==> src/rtl/veririsc_sequencer.sv <==
// veririsc_sequencer: eight-phase fetch/decode/execute sequencer for the VeriRISC CPU.
//
// Steps through INST_ADDR .. STORE once per instruction and decodes the current phase,
// opcode and accumulator-zero flag into the memory, IR, accumulator and PC strobes.
// inc_pc drives the program counter's enable and load_pc its load; the counter gives
// load priority, so a JMP that raises both in STORE lands on the target.
//
// Optional feature macro: VERIRISC_SEQ_HALT_STALL_EN
//   defined   : HLT parks the sequencer in OP_ADDR with halt held high until reset.
//   undefined : HLT gives a one-cycle halt pulse and sequencing carries on.
//
// Ports:
//   clk     in   rising-edge clock
//   reset   in   asynchronous active-low reset
//   opcode  in   [2:0] IR opcode (HLT SKZ ADD AND XOR LDA STO JMP = 0..7)
//   zero    in   accumulator-zero flag
//   phase   out  [2:0] current phase, for debug/trace
//   mem_rd  out  memory read strobe
//   load_ir out  instruction register load
//   halt    out  halt indication
//   inc_pc  out  program counter increment (counter enable)
//   load_ac out  accumulator load
//   load_pc out  program counter load (counter load)
//   mem_wr  out  memory write strobe
module veririsc_sequencer #(
  parameter int unsigned PHASES = 8
) (
  input  logic       clk,
  input  logic       reset,
  input  logic [2:0] opcode,
  input  logic       zero,
  output logic [2:0] phase,
  output logic       mem_rd,
  output logic       load_ir,
  output logic       halt,
  output logic       inc_pc,
  output logic       load_ac,
  output logic       load_pc,
  output logic       mem_wr
);

  if (PHASES != 8) begin : g_bad_phases
    $error("veririsc_sequencer: PHASES must be 8");
  end

  typedef enum logic [2:0] {
    StInstAddr  = 3'd0,
    StInstFetch = 3'd1,
    StInstLoad  = 3'd2,
    StIdle      = 3'd3,
    StOpAddr    = 3'd4,
    StOpFetch   = 3'd5,
    StAluOp     = 3'd6,
    StStore     = 3'd7
  } phase_e;

  localparam logic [2:0] OpHlt = 3'd0;
  localparam logic [2:0] OpSkz = 3'd1;
  localparam logic [2:0] OpAdd = 3'd2;
  localparam logic [2:0] OpAnd = 3'd3;
  localparam logic [2:0] OpXor = 3'd4;
  localparam logic [2:0] OpLda = 3'd5;
  localparam logic [2:0] OpSto = 3'd6;
  localparam logic [2:0] OpJmp = 3'd7;

  phase_e phase_q, phase_d;
  logic   is_aluop;
  logic   is_hlt;

  assign is_aluop = (opcode == OpAdd) || (opcode == OpAnd) ||
                    (opcode == OpXor) || (opcode == OpLda);
  assign is_hlt   = (opcode == OpHlt);

  // State register.
  always_ff @(posedge clk or negedge reset) begin
    if (!reset) begin
      phase_q <= StInstAddr;
    end else begin
      phase_q <= phase_d;
    end
  end

  // Next state: free-running 3-bit count, wrapping STORE -> INST_ADDR.
  always_comb begin
    phase_d = phase_e'(3'(phase_q + 3'd1));
`ifdef VERIRISC_SEQ_HALT_STALL_EN
    // Park on HLT; only reset gets us out.
    if ((phase_q == StOpAddr) && is_hlt) begin
      phase_d = phase_q;
    end
`endif
  end

  // Output decode.
  always_comb begin
    mem_rd  = 1'b0;
    load_ir = 1'b0;
    halt    = 1'b0;
    inc_pc  = 1'b0;
    load_ac = 1'b0;
    load_pc = 1'b0;
    mem_wr  = 1'b0;
    unique case (phase_q)
      StInstAddr: ;
      StInstFetch: begin
        mem_rd = 1'b1;
      end
      StInstLoad, StIdle: begin
        mem_rd  = 1'b1;
        load_ir = 1'b1;
      end
      StOpAddr: begin
        halt = is_hlt;
`ifdef VERIRISC_SEQ_HALT_STALL_EN
        // A parked HLT must not keep advancing the PC.
        inc_pc = !is_hlt;
`else
        inc_pc = 1'b1;
`endif
      end
      StOpFetch: begin
        mem_rd = is_aluop;
      end
      StAluOp: begin
        mem_rd  = is_aluop;
        load_ac = is_aluop;
        inc_pc  = (opcode == OpSkz) && zero;
        load_pc = (opcode == OpJmp);
      end
      StStore: begin
        mem_rd  = is_aluop;
        load_ac = is_aluop;
        inc_pc  = (opcode == OpJmp);
        load_pc = (opcode == OpJmp);
        mem_wr  = (opcode == OpSto);
      end
      default: ;
    endcase
  end

  assign phase = phase_q;

endmodule

==> config.mk <==
export PLATFORM = ihp-sg13g2
export DESIGN_NAME = veririsc_sequencer
export DESIGN_NICKNAME = d
export VERILOG_FILES = /design/src/rtl/veririsc_sequencer.sv
export SDC_FILE = /design/constraint.sdc
export NUM_CORES = 1
export LEC_CHECK = 0
export BUFFER_PORTS_ARGS = -buffer_cell sg13g2_buf_2
export CAP_MARGIN = 25
export CORE_AREA = 20 20 83 86
export CTS_CLUSTER_DIAMETER = 120
export DETAILED_ROUTE_END_ITERATION = 10
export DIE_AREA = 0 0 103 106
export PLACE_DENSITY = 0.3
export SYNTH_ARGS = -nofsm -noshare
export SYNTH_HDL_FRONTEND = slang
export SYNTH_SLANG_ARGS = --single-unit
==> constraint.sdc <==
create_clock -name clk -period 1.3 [get_ports clk]
set_input_delay 0.13 -clock clk [delete_from_list [all_inputs] [get_ports clk]]
set_output_delay 0.13 -clock clk [all_outputs]
set_load 0.02 [all_outputs]
Word level (Yosys, flattened, before mapping). Cells that the tools add are included.

Div/mod/pow operators: 0. $lt $le $gt $ge: 0. Shifts and indexed selects: 0. Reduce and logical (&&, ||, !) cells: 9. Add/sub/neg operators: 1. Equality and inequality tests: 14. Multipliers: 0. Bitwise gates (word level): 0. Muxes and demuxes: 7.

Operators by type and width (number): $eq A3 B3 Y1 const B (8); $eq A3 B2 Y1 const B (4); $eq A3 B1 Y1 const B (2); $reduce_or A3 Y1 (2); $mux W1 (5); $reduce_or A2 Y1 (2); $add A3 B1 Y3 const B (1); $logic_not A3 Y1 (1); $logic_or A1 B1 Y1 (3); $pmux W1 S3 (1); $pmux W1 S2 (1); $logic_and A1 B1 Y1 (1).

ROM bits: 0. RAM bits: 0. Bits in latches: 0. Memories kept: 0. Logic and storage cells: 32. Flip-flop bits (word level): 3. Input port bits: 6.

Depth between registers and ports, before layout. Gate-level depths: netlist (run 1).

Depth after elaboration: 5. Depth in mapped cells: 3. Gate-level depth less buffers: 3.

Worst setup path after synthesis (run 1). Ideal clock, no wire load.

Path kind: register to output. Start: register phase_q[2] (netlist: phase[2]). End: output mem_wr. Path slack: 0.464 ns. Buffers on the path: 0. Data arrival time: 0.706 ns. Stages on the path, launching flop included: 3. Cells stage by stage: dfrbpq_1 -> nand2_1 -> nor4_1.

Word-level cells in the longest chain between the ends: 2.

Ends and longest elaborated chain: from (decl) (RTL line 66) `phase_e phase_q, phase_d;`; from (signal assigned) (RTL line 77) `phase_q <= StInstAddr;`; from (signal assigned) (RTL line 79) `phase_q <= phase_d;`; $eq A3 B3 Y1 (RTL line 103) `unique case (phase_q)`; $mux W1 (RTL line 103); to (decl) (RTL line 39) `output logic mem_wr`.

Every way passes these cells.

Worst setup path in the final report (run 1).
Start: register phase_q[1] (netlist: phase[1]). End: output inc_pc.

Word-level cells in the longest chain between the ends: 2.

Ends and longest elaborated chain: $eq A3 B3 Y1 (RTL line 103); $pmux W1 S3 * (RTL line 103); to (decl) (RTL line 36) `output logic inc_pc,`.

Every way passes the cells marked *; elsewhere a longest branch is shown, timed or not.

==> flow_summary.ini, run 1 <==
[route]
dr_wl_metal3_microns = 519
drt_first_pass_iters = 3
post_drt_via_cell_ratio = 4.933
via_count = 222
ant_nets = 0
wl_metal2_microns = 604
route.detailed.wl_per_inst_microns = 24.96
metal4WireLength_microns = 0
initialDrtViolationCount = 5
postRouteWirelength_mm = 1.123
drc_errors = 0

[yosys]
syn-instance-count = 26
synth_comb_area_leader = simple AND/OR/NAND/NOR gates
synth_top_area_share_pct = 41.33
synth_nets = 32
synth-compound-area-share_pct = 9.174
synth.area.top_cells = sg13g2_dfrbpq_1 (41%), sg13g2_nand2_1 (12%), sg13g2_xnor2_1 (8.2%)
synth_cell_type_count = 13
number_of_synthesized_register_bits = 3
synthSimpleGateAreaFrac_pct = 32.66
number_of_warnings_reported_in_the_yosys_synthesis_log = 1
synthesis.area_sq_um = 355.6
proportion_of_synthesized_area_in_mux_cells_pct = 0
syn_area_per_cell_sq_um = 13.68
synth_xor_xnor_area_share_pct = 12.25
proportion_of_synthesized_chip_area_in_sequential_cells_pct = 41.33
synthDominantAreaCellType = sg13g2_dfrbpq_1

[worst_setup_path]
critical-path-max-stage-delay_ps = 250
slowest_stage = sg13g2_dfrbpq_1
path_buf_inv = 1
r2r_slack_ps = 720
cp_data_required_time_ps = 1170
cpLargestDelayFamily = flip-flops
worstSetupEndpointType = primary output
crit_path_max_fanout = 7
worstSetupPathType = reg -> out
ordered_list_of_cells_on_the_worst_path = nand2_1 > nor3_1 > a21o_1 > buf_2
setup.worst_path.start_class = register
timing.critical_path.arrival_ps = 820

[clock_tree]
h-tree-depth = 1
worst_skew_pair.late_latency_ps = 130
ctsResizeCount = 0
cts_tree = built
cts.sink_count = 3
clk_root_buffer_cell = sg13g2_buf_2
cts_inserted_buffers = 3
cts-hold-fix-buffers = 0
postCtsSetupBuffers = 0
max-clock-path-buffers = 2
worst_setup_hold_path_clk_slew_ps = 30

[pwr]
power.density_nw_per_um2 = 401.2
power.leakage_nw = 200.3
ir_drop_v = 0.0002666

[timing]
fanout_violations = 0
tightestPinTransition_ps = 153.2
hold_violations = 0
setup_viol = 0
setup_repair_after_global_routing_missed_its_margin = no
final.min_clock_period_ps = 953.9
fmaxAchievable_mhz = 1048
layout_worst_path_cycle_share_pct = 73.37
report.final.slew_viol_count = 0
setup-tns-final_ps = 0
maxSlewHeadroom_pct = 93.89
finClkSkew_ps = 2.322

[die]
n_tap_cell = 0
floorplan.die.width_microns = 103
area_of_the_die_sq_um = 10920
core_area_sq_um = 3774
fp.dieH_microns = 106
number_of_ports_placed_on_the_die_boundary = 16
num_rows = 16
start_util_pct = 9.423

[final_layout]
signed_area_change_from_the_synthesized_netlist_to_the_final_layout_pct = 47.45
final_design_area_no_fill_sq_um = 524.4
number_of_antenna_cells_inserted = 0
largest_register_ff_count = 3
layout-drive-gt1-share_pct = 40.00
layout_common_cells = sg13g2_buf_2 (18), sg13g2_nand2_1 (6), sg13g2_inv_1 (4)
layout.area.seq_sq_um = 147.0
multi_input_logic_area_sq_um = 192.3
fill_cells = 303
layout.cells.most_common = sg13g2_buf_2
finish.utilization_pct = 13.89
nets = 52

[global_routing]
first_global_vias = 261
grt_pass1_wl_mm = 1.742
largest_net_degree_at_the_start_of_global_routing = 9
track_usage_pct = 1.570
grt_overflow_total = 0
grt_antenna_before_repair = 0

[placement]
routability_congestion_estimate = 0.4840
io_buffers = 15
placed_wire_length_estimate_microns = 976.3
dpl_cell_area_sq_um = 491.7

[min_path]
worstHoldPathType = in -> async

[run_status]
run_status = complete, no violations

[job]
max_cap_viol_count = 0
==> cells by family (layout without fill, tap and decap cells) <==
kind of cell | count (synthesis) | count (layout)
AOI/OAI and AO/OA | 3 | 3
xor gates and xnor gates | 3 | 3
buffers and inverters | 3 | 22
and+or+nand+nor | 14 | 14
DFF | 3 | 3
==> worst register-to-register path, stage by stage (launching register included) <==
cell,delay [ps]
sg13g2_dfrbpq_1,250
sg13g2_nand2_1,110
sg13g2_xnor2_1,100
==> through the flow <==
| step | hold WS (ps) | power, mW | std cells | setup slack (ps) |
|---|---|---|---|---|
| 4_1_cts | 180.2 | 0.2126 | 45 | 322.6 |
| 3_3_place_gp | 320.2 | 0.1360 | 41 | 460.8 |
| 2_1_floorplan | 227.0 | 0.1273 | 26 | 464.1 |
| 6_report | 181.2 | 0.2104 | 45 | 346.1 |
| 5_1_grt | 182.9 | 0.2185 | 45 | 256.5 |
| 3_5_place_dp | 319.7 | 0.1358 | 41 | 466.8 |
==> report_power, final <==
part / switching [mW] / internal [mW]
Clock: 0.0283 / 0.0472
Combinational: 0.00659 / 0.00583
Sequential: 0 / 0.122
==> cells in the mapped netlist <==
master	instances
sg13g2_nand2_1	6
sg13g2_dfrbpq_1	3
sg13g2_inv_1	3
sg13g2_nor2_1	2
sg13g2_nor3_1	2
sg13g2_nor4_1	2
sg13g2_xnor2_1	2
sg13g2_a21o_1	1
sg13g2_a22oi_1	1
sg13g2_nor2b_1	1
sg13g2_o21ai_1	1
sg13g2_or2_1	1
sg13g2_xor2_1	1
==> metal layers <==
layer | GRT usage (%) | part of all wire [%]
Metal2 | 3.908 | 54
Metal3 | 2.567 | 46
Metal4 | 0 | 0
Metal5 | 0 | 0
==> layout make-up <==
type                       instances  area share [%]
clock buffer                       3           5.190
clock inverter                     1           1.038
inverter                           3           3.114
multi-input combinational         20           36.68
sequential                         3           28.03
timing repair buffer              15           25.95
==> path summary, 6_finish.rpt <==
kind | startpoint | end | depth (start not counted)
min in group clk | phase[0] | phase[1] | 1
min reg2reg | phase[0] | phase[1] | 1
max reg2reg | phase[1] | phase[2] | 2
max | phase[1] | inc_pc | 4
max in group asynchronous | reset | phase[1] | 1
min | reset | phase[2] | 1
Note: power is estimated with default switching activity, not from simulation.
==> inputs of run 2 (changes only) <==
- clock period: 1.3 -> 0.9 ns (I/O delays scaled with it)
==> flow_summary.ini, run 2 (same netlist as run 1, synthesis figures left out) <==
[run_status]
run_status = complete, no violations

[clock_tree]
cts.sink_count = 3
worst_skew_pair.late_latency_ps = 130
max-clock-path-buffers = 2
h-tree-depth = 1
cts-hold-fix-buffers = 0
cts_tree = built
worst_setup_hold_path_clk_slew_ps = 30
clk_root_buffer_cell = sg13g2_buf_2
cts_inserted_buffers = 3

[pwr]
p_total_uw = 307.9
ir_drop_v = 0.001116
power.density_nw_per_um2 = 537.0
power.leakage_nw = 199.8

[global_routing]
grt_antenna_before_repair = 0
grt_overflow_total = 0
largest_net_degree_at_the_start_of_global_routing = 9
first_global_vias = 263
grt_pass1_wl_mm = 1.706
track_usage_pct = 1.561

[worst_setup_path]
worstSetupEndpointType = primary output
crit_path_max_fanout = 7
worstSetupPathType = reg -> out
setup.worst_path.start_class = register
timing.critical_path.arrival_ps = 760
length_in_cells_of_the_worst_reg_to_reg_path = 2
cp_data_required_time_ps = 810

[route]
route.detailed.wl_per_inst_microns = 24.27
ant_nets = 0
postRouteWirelength_mm = 1.165
initialDrtViolationCount = 6
via_count = 212
drt_first_pass_iters = 2
drc_errors = 0
post_drt_via_cell_ratio = 4.417

[timing]
fmaxAchievable_mhz = 1170
setup-tns-final_ps = 0
final.min_clock_period_ps = 854.8
report.final.slew_viol_count = 0
hold_violations = 0
final_critical_path_setup_slack_ps = 45.17
maxSlewHeadroom_pct = 95.60
setup_repair_after_global_routing_missed_its_margin = yes
layout_worst_path_cycle_share_pct = 94.98
tightestPinTransition_ps = 110.2
finClkSkew_ps = 0.8295
setup_viol = 0
fanout_violations = 0

[min_path]
worstHoldPathType = in -> async

[final_layout]
layout_common_cells = sg13g2_buf_2 (18), sg13g2_nand2_1 (6), sg13g2_inv_1 (4)
nets = 55
finish.utilization_pct = 15.19
final_design_area_no_fill_sq_um = 573.4
number_of_antenna_cells_inserted = 0
largest_register_ff_count = 3
layout.cells.most_common = sg13g2_buf_2
layout-drive-gt1-share_pct = 47.92
signed_area_change_from_the_synthesized_netlist_to_the_final_layout_pct = 61.22

[die]
n_tap_cell = 0
num_rows = 16
core_area_sq_um = 3774
start_util_pct = 9.423
fp.dieH_microns = 106
floorplan.die.width_microns = 103
number_of_ports_placed_on_the_die_boundary = 16
area_of_the_die_sq_um = 10920

[job]
max_cap_viol_count = 0

[placement]
dpl_cell_area_sq_um = 491.7
io_buffers = 15
routability_congestion_estimate = 0.4862
dp_slack_ps = 113.2
placed_wire_length_estimate_microns = 980.5
-- run 2: metrics by stage --
stage	cells	hold slack, ps
6_report	48	137.2
5_1_grt	48	129.7
4_1_cts	45	136.7
3_5_place_dp	41	277.7
3_3_place_gp	41	281.1
2_1_floorplan	26	187.0
-- run 2: worst paths after layout --
path / endpoint / from / slack, ps
worst max-delay path: inc_pc / phase[1] / 50
worst min-delay path: phase[0] / reset / 140
worst max register to register: phase[2] / phase[1] / 380
worst min register to register: phase[1] / phase[0] / 310
max in group asynchronous: phase[1] / reset / 740
min in group clk: phase[1] / phase[0] / 310
-- run 2: final cells by class --
cell class / count / area [sq um]
inverter: 3 / 16.33
fill: 288 / 3201
timing repair buffer: 18 / 157.9
clock inverter: 1 / 5.443
sequential: 3 / 152.4
clock buffer: 3 / 27.22
multi-input combinational: 20 / 214.1
-- run 2: critical path, cell delays in order (launching register included) --
cell and delay [ps]:
sg13g2_dfrbpq_2 220, sg13g2_nand2_1 90, sg13g2_nor3_1 130, sg13g2_a21o_1 100, sg13g2_buf_2 100
-- run 2: per-layer routing --
metal | routed length (microns) | track usage [%] | part of all wire (%)
Metal2 | 655 | 3.862 | 56
Metal3 | 510 | 2.567 | 44
Metal4 | 0 | 0 | 0
Metal5 | 0 | 0 | 0
-- run 2: timing repair --
action | 4_1_cts | 5_1_grt
endpoints found under the hold margin | 0 | 0
setup buffers | 0 | 3
gates resized for setup | 2 | 3
endpoints found under the setup margin | 1 | 4
-- run 2: power breakdown --
part           switching, mW  internal [mW]
combinational         0.0105        0.00844
sequential                 0          0.179
clock                 0.0414         0.0682
==> inputs of run 3 (changes only) <==
- PLACE_DENSITY: 0.3 -> unset
- SETUP_SLACK_MARGIN: unset -> 0.05
- TNS_END_PERCENT: unset -> 100
==> flow_summary.ini, run 3 (same netlist as run 1, synthesis figures left out) <==
[run_status]
run_status = complete, no violations

[worst_setup_path]
worstSetupEndpointType = primary output
timing.critical_path.arrival_ps = 710
slowest_stage = sg13g2_dfrbpq_2
cp_data_required_time_ps = 810
crit_path_max_fanout = 6
ordered_list_of_cells_on_the_worst_path = buf_1 > nor4_1 > buf_2
setup.worst_path.start_class = register
critical-path-max-stage-delay_ps = 210
worstSetupPathType = reg -> out
path_buf_inv = 2
cpLargestDelayFamily = buffers and inverters

[timing]
fanout_violations = 0
fin_hold_ws_ps = 140.7
hold_violations = 0
setup_repair_after_global_routing_missed_its_margin = yes
fmaxAchievable_mhz = 1252
setup-tns-final_ps = 0
maxSlewHeadroom_pct = 94.62
tightestPinTransition_ps = 134.9
layout_worst_path_cycle_share_pct = 88.71
final.min_clock_period_ps = 798.4
finClkSkew_ps = 0.3677
report.final.slew_viol_count = 0
setup_viol = 0

[route]
via_count = 235
post_drt_via_cell_ratio = 4.700
initialDrtViolationCount = 14
ant_nets = 0
postRouteWirelength_mm = 1.106
drc_errors = 0
drt_first_pass_iters = 4
route.detailed.wl_per_inst_microns = 22.12

[clock_tree]
worst_setup_hold_path_clk_slew_ps = 30
cts-hold-fix-buffers = 0
cts_tree = built
h-tree-depth = 1
worst_skew_pair.late_latency_ps = 130
cts_inserted_buffers = 3
cts.sink_count = 3
clk_root_buffer_cell = sg13g2_buf_2
max-clock-path-buffers = 2

[final_layout]
layout.area.seq_sq_um = 152.4
multi_input_logic_area_sq_um = 206.8
layout.cells.most_common = sg13g2_buf_2
fill_cells = 295
number_of_antenna_cells_inserted = 0
signed_area_change_from_the_synthesized_netlist_to_the_final_layout_pct = 63.27
largest_register_ff_count = 3
nets = 57
finish.utilization_pct = 15.38
layout-drive-gt1-share_pct = 48.00
layout_common_cells = sg13g2_buf_2 (18), sg13g2_buf_1 (5), sg13g2_inv_1 (4), sg13g2_nand2_1 (4), sg13g2_dfrbpq_2 (3)
final_cell_count_no_fill = 50
final_design_area_no_fill_sq_um = 580.6

[global_routing]
first_global_vias = 267
track_usage_pct = 1.589
grt_antenna_before_repair = 0
grt_pass1_wl_mm = 1.692
largest_net_degree_at_the_start_of_global_routing = 9
grt_overflow_total = 0

[pwr]
intPower_uw = 255.8
power.clock.fraction_pct = 35.7
switching_share_pct = 16.49
sequentialPowerShare_pct = 58.5
power.density_nw_per_um2 = 527.9
power.combinational.fraction_pct = 5.9
ir_drop_v = 0.001426
power.leakage_nw = 198.9
p_sw_uw = 50.53

[placement]
placed_wire_length_estimate_microns = 928.6
io_buffers = 15
routability_congestion_estimate = 0.5412
post-place-cells = 41
dpl_cell_area_sq_um = 491.7

[job]
max_cap_viol_count = 0

[die]
core_area_sq_um = 3774
number_of_ports_placed_on_the_die_boundary = 16
floorplan.die.width_microns = 103
num_rows = 16
area_of_the_die_sq_um = 10920
start_util_pct = 9.423
fp.dieH_microns = 106
n_tap_cell = 0

[min_path]
worstHoldPathType = in -> async
-- run 3: changes by cell type in the layout (fill, tap and decap cells not counted) --
cell / change
sg13g2_buf_1: +2
sg13g2_nand2_1: -2
sg13g2_nand2_2: +2
sg13g2_nor3_1: -1
sg13g2_nor3_2: +1
sg13g2_nor4_1: +2
sg13g2_nor4_2: -2
-- run 3: worst paths after layout --
kind | from | to | slack [ps] | depth (start not counted)
hold reg to reg | phase[0] | phase[0] | 310 | 1
setup reg to reg | phase[0] | phase[1] | 380 | 2
hold / removal | reset | phase[2] | 140 | 1
min in group clk | phase[0] | phase[0] | 310 | 1
max in group asynchronous | reset | phase[1] | 740 | 1
setup / recovery | phase[1] | halt | 100 | 3
-- run 3: metal layers --
metal	routed length (microns)	vias to the layer above	GRT usage (%)
Metal5	0	-	0
Metal4	0	0	0
Metal3	684	0	3.555
Metal2	422	99	2.621
Metal1	-	136	-
-- run 3: what timing repair did --
item / CTS / global route
endpoints found under the hold margin: 0 / 0
gates resized for setup: 4 / 2
setup endpoints to repair: 3 / 3
pin swaps: 0 / 0
setup buffers: 0 / 5
-- run 3: per-stage QoR --
stage,setup WS [ps],power [mW]
global route,42.03,0.3212
finish,101.6,0.3065
detailed placement,134.7,0.1960
CTS,63.14,0.3096
floorplan,104.1,0.1838
global placement,143.7,0.1953
-- run 3: layout make-up --
type	instances	share of cell area, %
Multi-Input combinational cell	20	35.63
Timing Repair Buffer	20	29.69
Sequential cell	3	26.25
Clock buffer	3	4.688
Inverter	3	2.813
Clock inverter	1	0.9375
-- run 3: power by group through the flow --
| stage | Sequential, mW | Combinational [mW] | Clock, mW |
|---|---|---|---|
| final | 0.179 | 0.0180 | 0.109 |
| after global routing | 0.179 | 0.0210 | 0.121 |
| after CTS | 0.179 | 0.0182 | 0.112 |
| after detailed placement | 0.178 | 0.0181 | 0 |
| after global placement | 0.178 | 0.0175 | 0 |
| after floorplan | 0.178 | 0.00593 | 0 |
